$ cat src/rtl/cacheline_adapter.sv
`timescale 1ns/1ps
`default_nettype none
// ============================================================================
//  Module      : cacheline_adapter
//  Description : Turns the data cache's single-transfer 256-bit line port
//                (dfp_*) into 4-beat 64-bit bursts on the banked memory port
//                (bmem_*). One line read or one line write is handled at a
//                time, and a one-cycle dfp_resp marks completion.
//                Optional protocol checker: define CACHELINE_ADAPTER_CHECK_EN
//                to drive the sticky err output. Without it, err is tied to 0.
//  Revision    : 1.0 - initial release
// ============================================================================
module cacheline_adapter #(
    parameter int LINE_W = 256,
    parameter int BEAT_W = 64
) (
    input  logic              clk,
    input  logic              rst,
    input  logic [31:0]       dfp_addr,
    input  logic              dfp_read,
    input  logic              dfp_write,
    input  logic [LINE_W-1:0] dfp_wdata,
    output logic [LINE_W-1:0] dfp_rdata,
    output logic              dfp_resp,
    output logic [31:0]       bmem_addr,
    output logic              bmem_read,
    output logic              bmem_write,
    output logic [BEAT_W-1:0] bmem_wdata,
    input  logic              bmem_ready,
    input  logic [31:0]       bmem_raddr,
    input  logic [BEAT_W-1:0] bmem_rdata,
    input  logic              bmem_rvalid,
    output logic              err
);

    // Beats per line. The ratio must be a power of two so that the counter
    // wraps naturally back to 0 at the end of a burst.
    localparam int BURST_LEN = LINE_W / BEAT_W;
    localparam int CNT_W     = $clog2(BURST_LEN);
    // Byte-offset bits inside a line; these are forced to 0 in the address.
    localparam int OFF_W     = $clog2(LINE_W / 8);
    localparam logic [CNT_W-1:0] c_LAST_BEAT = CNT_W'(BURST_LEN - 1);

    typedef enum logic [2:0] {
        IDLE     = 3'd0,
        RD_REQ   = 3'd1,
        RD_WAIT  = 3'd2,
        WR_BURST = 3'd3,
        DONE     = 3'd4
    } state_t;

    state_t              state_q;
    logic [CNT_W-1:0]    cnt_q;
    logic [CNT_W-1:0]    cnt_d;
    logic [31:0]         addr_q;
    logic [LINE_W-1:0]   line_q;
    logic [LINE_W-1:0]   line_asm_d;
    logic [LINE_W-1:0]   dfp_rdata_q;
    logic                dfp_resp_q;
    logic                bmem_read_q;
    logic                bmem_write_q;
    logic [BEAT_W-1:0]   bmem_wdata_q;

    assign cnt_d = cnt_q + CNT_W'(1);

    // Line buffer with the incoming read beat merged into its slot.
    always_comb begin
        line_asm_d = line_q;
        line_asm_d[BEAT_W*cnt_q +: BEAT_W] = bmem_rdata;
    end

    // Transfer FSM; every output is a register loaded for the state being entered.
    always_ff @(posedge clk) begin
        if (rst) begin
            state_q      <= IDLE;
            cnt_q        <= '0;
            addr_q       <= '0;
            line_q       <= '0;
            dfp_rdata_q  <= '0;
            dfp_resp_q   <= 1'b0;
            bmem_read_q  <= 1'b0;
            bmem_write_q <= 1'b0;
            bmem_wdata_q <= '0;
        end else begin
            case (state_q)
                IDLE: begin
                    // Write wins over read so a dirty victim leaves first.
                    if (dfp_write) begin
                        addr_q       <= {dfp_addr[31:OFF_W], OFF_W'(0)};
                        line_q       <= dfp_wdata;
                        bmem_wdata_q <= dfp_wdata[BEAT_W-1:0];
                        bmem_write_q <= 1'b1;
                        cnt_q        <= '0;
                        state_q      <= WR_BURST;
                    end else if (dfp_read) begin
                        addr_q      <= {dfp_addr[31:OFF_W], OFF_W'(0)};
                        bmem_read_q <= 1'b1;
                        state_q     <= RD_REQ;
                    end
                end
                RD_REQ: begin
                    if (bmem_ready) begin
                        bmem_read_q <= 1'b0;
                        cnt_q       <= '0;
                        state_q     <= RD_WAIT;
                    end
                end
                RD_WAIT: begin
                    if (bmem_rvalid) begin
                        line_q <= line_asm_d;
                        cnt_q  <= cnt_d;
                        if (cnt_q == c_LAST_BEAT) begin
                            dfp_rdata_q <= line_asm_d;
                            dfp_resp_q  <= 1'b1;
                            state_q     <= DONE;
                        end
                    end
                end
                WR_BURST: begin
                    // Only the first beat waits for ready; the rest stream.
                    if (bmem_ready || (cnt_q != '0)) begin
                        cnt_q <= cnt_d;
                        if (cnt_q == c_LAST_BEAT) begin
                            bmem_write_q <= 1'b0;
                            dfp_resp_q   <= 1'b1;
                            state_q      <= DONE;
                        end else begin
                            bmem_wdata_q <= line_q[BEAT_W*cnt_d +: BEAT_W];
                        end
                    end
                end
                DONE: begin
                    // Requests are still high here; they are not resampled
                    // until the FSM is back in IDLE.
                    dfp_resp_q <= 1'b0;
                    state_q    <= IDLE;
                end
                default: begin
                    state_q <= IDLE;
                end
            endcase
        end
    end

    assign dfp_rdata  = dfp_rdata_q;
    assign dfp_resp   = dfp_resp_q;
    assign bmem_addr  = addr_q;
    assign bmem_read  = bmem_read_q;
    assign bmem_write = bmem_write_q;
    assign bmem_wdata = bmem_wdata_q;

`ifdef CACHELINE_ADAPTER_CHECK_EN
    logic err_q;
    logic w_chk_both;
    logic w_chk_align;
    logic w_chk_stray;
    logic w_chk_raddr;

    assign w_chk_both  = (state_q == IDLE) && dfp_read && dfp_write;
    assign w_chk_align = (state_q == IDLE) && (dfp_read || dfp_write) &&
                         (dfp_addr[OFF_W-1:0] != '0);
    assign w_chk_stray = bmem_rvalid && (state_q != RD_WAIT);
    assign w_chk_raddr = (state_q == RD_WAIT) && bmem_rvalid && (bmem_raddr != addr_q);

    // Sticky protocol-violation flag; only reset clears it.
    always_ff @(posedge clk) begin
        if (rst) begin
            err_q <= 1'b0;
        end else if (w_chk_both || w_chk_align || w_chk_stray || w_chk_raddr) begin
            err_q <= 1'b1;
        end
    end

    assign err = err_q;
`else
    // Inputs that only the checker looks at.
    logic w_unused;
    assign w_unused = ^{bmem_raddr, dfp_addr[OFF_W-1:0]};
    assign err      = 1'b0;
`endif

endmodule
`default_nettype wire

$ cat config.mk
export PLATFORM = ihp-sg13g2
export DESIGN_NAME = cacheline_adapter
export DESIGN_NICKNAME = d
export VERILOG_FILES = /design/src/rtl/cacheline_adapter.sv
export SDC_FILE = /design/constraint.sdc
export NUM_CORES = 2
export LEC_CHECK = 0
export CORE_MARGIN = 20
export CORE_UTILIZATION = 57
export DETAILED_ROUTE_END_ITERATION = 6
export DONT_BUFFER_PORTS = 1
export PLACE_DENSITY = 0.87
export RECOVER_POWER = 50
export SLEW_MARGIN = 20
export SYNTH_ARGS = -nofsm -noshare
export SYNTH_HDL_FRONTEND = slang
export SYNTH_SLANG_ARGS = --single-unit
$ cat constraint.sdc
create_clock -name clk -period 1.3 [get_ports clk]
set_clock_uncertainty 0.05 [all_clocks]
set_input_delay 0.26 -clock clk [delete_from_list [all_inputs] [get_ports clk]]
set_output_delay 0.26 -clock clk [all_outputs]
set_load 0.01 [all_outputs]
==> results.py <==
metrics = {
    "critical_path": {
        "critPathMaxFanout": 8,
        "crit_family": "simple AND/OR/NAND/NOR gates",
        "critPathMaxStageDelay_ns": 0.26,
        "path_buf_inv": 4,
        "criticalPathCategory": "reg -> reg",
        "cp_slowest_cell": "and4_2",
        "cp.arrival_ns": 1.69,
        "worstPathCellList": "nor2_2, buf_1, and4_2, buf_16, buf_4, buf_2, nor2_1, nor3_1",
        "crit_path_start_kind": "register",
        "critical_path_required_ns": 1.36,
        "endpoint_kind": "register",
    },
    "synthesis": {
        "synth_top_flop_cell": "dfrbpq_1",
        "synth.most_common_cell": "dfrbpq_1",
        "synthTopCellsByArea": "dfrbpq_1, a221oi_1, o21ai_1, mux2_1, nor2_1",
        "synth_warnings": 1,
        "ys_seq_area_frac": 0.4774,
        "ys_top_cells_by_count": "dfrbpq_1, nor2_1, o21ai_1",
        "synthCells": 3804,
        "syn_area_mm2": 0.06270,
        "yosysTopAreaCell": "dfrbpq_1",
        "syn_avg_cell_area_um2": 16.48,
        "synth_top_cell_area_share": 0.4774,
        "ys_seq_elements": 611,
        "synth.distinct_cells": 36,
    },
    "place": {
        "dp.cells": 4626,
        "dpl.hpwl_mm": 138.1,
        "gp_congestion": 0.6225,
        "port_buffers": 0,
    },
    "floorplanning": {
        "die_h_um": 371.7,
        "io_pins": 746,
        "die_area_mm2": 0.1381,
        "fp.dieW_um": 371.7,
        "core_area_mm2": 0.1089,
        "taps": 0,
        "start_util": 0.5757,
        "rows": 87,
    },
    "clocking": {
        "cts_tree": "done",
        "clockBufferDepth": 3,
        "htree_levels": 4,
        "root_buffer": "buf_16",
        "cts_num_sinks": 611,
        "clk_pin_slew_ns": 0.03,
        "numCtsBuffers": 94,
        "insertion_delay_ns": 0.35,
    },
    "pwr": {
        "ir_drop_mv": 20.21,
        "leakage_nw": 2481,
        "p_per_area_mw_per_mm2": 661.8,
    },
    "status": {
        "status": "complete, but fails checks",
        "violations": "negative hold slack, max-fanout violations, negative setup slack",
    },
    "detailed_routing": {
        "ant_nets": 0,
        "drcViolationCount": 0,
        "drtPass1Iterations": 5,
        "vias": 40180,
        "viasPerCell": 7.951,
        "drtIter0Drc": 6271,
        "routed_wl_mm": 236.2,
        "wl_per_cell_um": 46.74,
    },
    "grt": {
        "first_global_vias": 34510,
        "grt_overflow": 0,
        "grt_pass1_wl_mm": 302.3,
        "grt_max_degree": 612,
        "gr-usage-all-layers": 0.1946,
        "antenna_found_initial": 3,
    },
    "sta": {
        "setup_slack_ns": -0.3262,
        "fmax_ghz": 0.6149,
        "tns_ns": -60.77,
        "drv_slew": 0,
        "rsz0062_at_grt": "yes",
        "period_minus_slack_ns": 1.626,
        "period_share": 1.251,
        "slew_headroom": 0.4414,
        "setup_violations": 584,
        "tightest_slew_ns": 1.401,
        "fanout_violations": 1,
        "whs_ns": -0.03119,
        "hold_viol": 4,
    },
    "finish": {
        "nets": 5435,
        "drive_gt1_frac": 0.1710,
        "area_growth_pct": 34.64,
        "fill_cells": 3444,
        "finalNonFillerCells": 5053,
    },
    "run": {
        "cap_violations": 0,
    },
    "min_path": {
        "hp-class": "in -> reg",
    },
}
timing repair:
item                                   4_1_cts  5_1_grt
endpoints found under the hold margin      194       39
pin swaps                                  135      181
gates cloned                                 0        0
hold buffers                               194       39
setup buffers                               44       56
setup endpoints to repair                  599      602
resized for setup                          326      302
final timing paths:
check / startpoint / to / slack, ns / cells after the start
min reg2reg: line_q[226] / line_q[226] / 0.27 / 2
max reg2reg: state_q[2] / dfp_rdata[183] / -0.33 / 8
min: rst / dfp_rdata[140] / -0.03 / 1
max: state_q[2] / dfp_rdata[183] / -0.33 / 8
registers in the layout, indices dropped and copies added, names as in the netlist, 2 cells and up:
name        count
cnt_q           2
state_q         3
dfp_rdata     256
bmem_wdata     64
bmem_addr      27
line_q        256
per-stage QoR:
| step | total power, mW | setup WS [ns] | instance area (um2) | utilization |
|---|---|---|---|---|
| 4_1_cts | 53.55 | -0.1340 | 80860 | 0.7424 |
| 2_1_floorplan | 33.17 | 0.09134 | 67170 | - |
| 3_3_place_gp | 35.34 | -0.1271 | 69960 | 0.6423 |
| 5_1_grt | 56.73 | -0.3761 | 84430 | 0.7751 |
| 6_report | 55.87 | -0.3262 | 84430 | 0.7751 |
| 3_5_place_dp | 35.65 | -0.4790 | 70060 | 0.6433 |
layout by cell type (no fill, tap or decap), types with 2 or more instances in the layout:
cell	Yosys	final
a21oi_1	94	92
inv_1	324	324
or2_1	2	2
nor2_2	3	143
a21o_1	2	2
nand3b_1	2	2
buf_1	170	202
a21oi_2	0	2
or2_2	2	2
antennanp	0	6
nor2b_1	4	2
o21ai_1	391	391
dfrbpq_1	611	607
nor3_1	196	189
buf_2	108	152
nor3_2	0	7
nand4_1	260	260
mux2_2	2	2
buf_16	7	219
nand2_1	312	296
buf_8	106	213
and2_1	67	64
dlygate4sd3_1	0	233
buf_4	89	91
and2_2	0	3
a221oi_1	387	387
or3_1	2	2
nor2b_2	1	3
mux2_1	192	192
nand2_2	2	18
nor2_1	454	314
nand2b_1	4	4
dfrbpq_2	0	4
tielo	1	6
tiehi	1	611
kinds of logic after synthesis:
| group | after synthesis | share of synthesized area |
|---|---|---|
| flip-flops | 611 | 0.4774 |
| other | 2 | 0.0002315 |
| AND/OR/NAND/NOR | 1315 | 0.1763 |
| AO/OA/AOI/OAI | 875 | 0.1603 |
| multiplexers | 194 | 0.05619 |
| buffers and inverters | 807 | 0.1295 |
per-layer routing:
metal / wire (um) / part of all wire / GRT usage / vias up
Metal2: 99310 / 0.42 / 0.4742 / 18870
Metal3: 88850 / 0.38 / 0.2726 / 5121
Metal4: 44930 / 0.19 / 0.05289 / 355
Metal1: - / - / - / 15840
Metal5: 3063 / 0.013 / 0.004243 / -
final cells by class:
cell class	count	area [um2]	share of cell area
flip-flops and latches	611	29940	0.3546
repair buffers	1012	18480	0.2189
inverters	325	1771	0.02098
multi-input cells	2384	25280	0.2994
diodes	6	32.66	0.0003868
tie cells	617	4478	0.05304
clock buffers	98	4445	0.05265
where the power goes:
part / internal, mW / switching, mW
Clock: 11.0 / 6.33
Combinational: 4.92 / 5.18
Sequential: 27.5 / 1.02
Note: power is estimated with default switching activity, not from simulation.
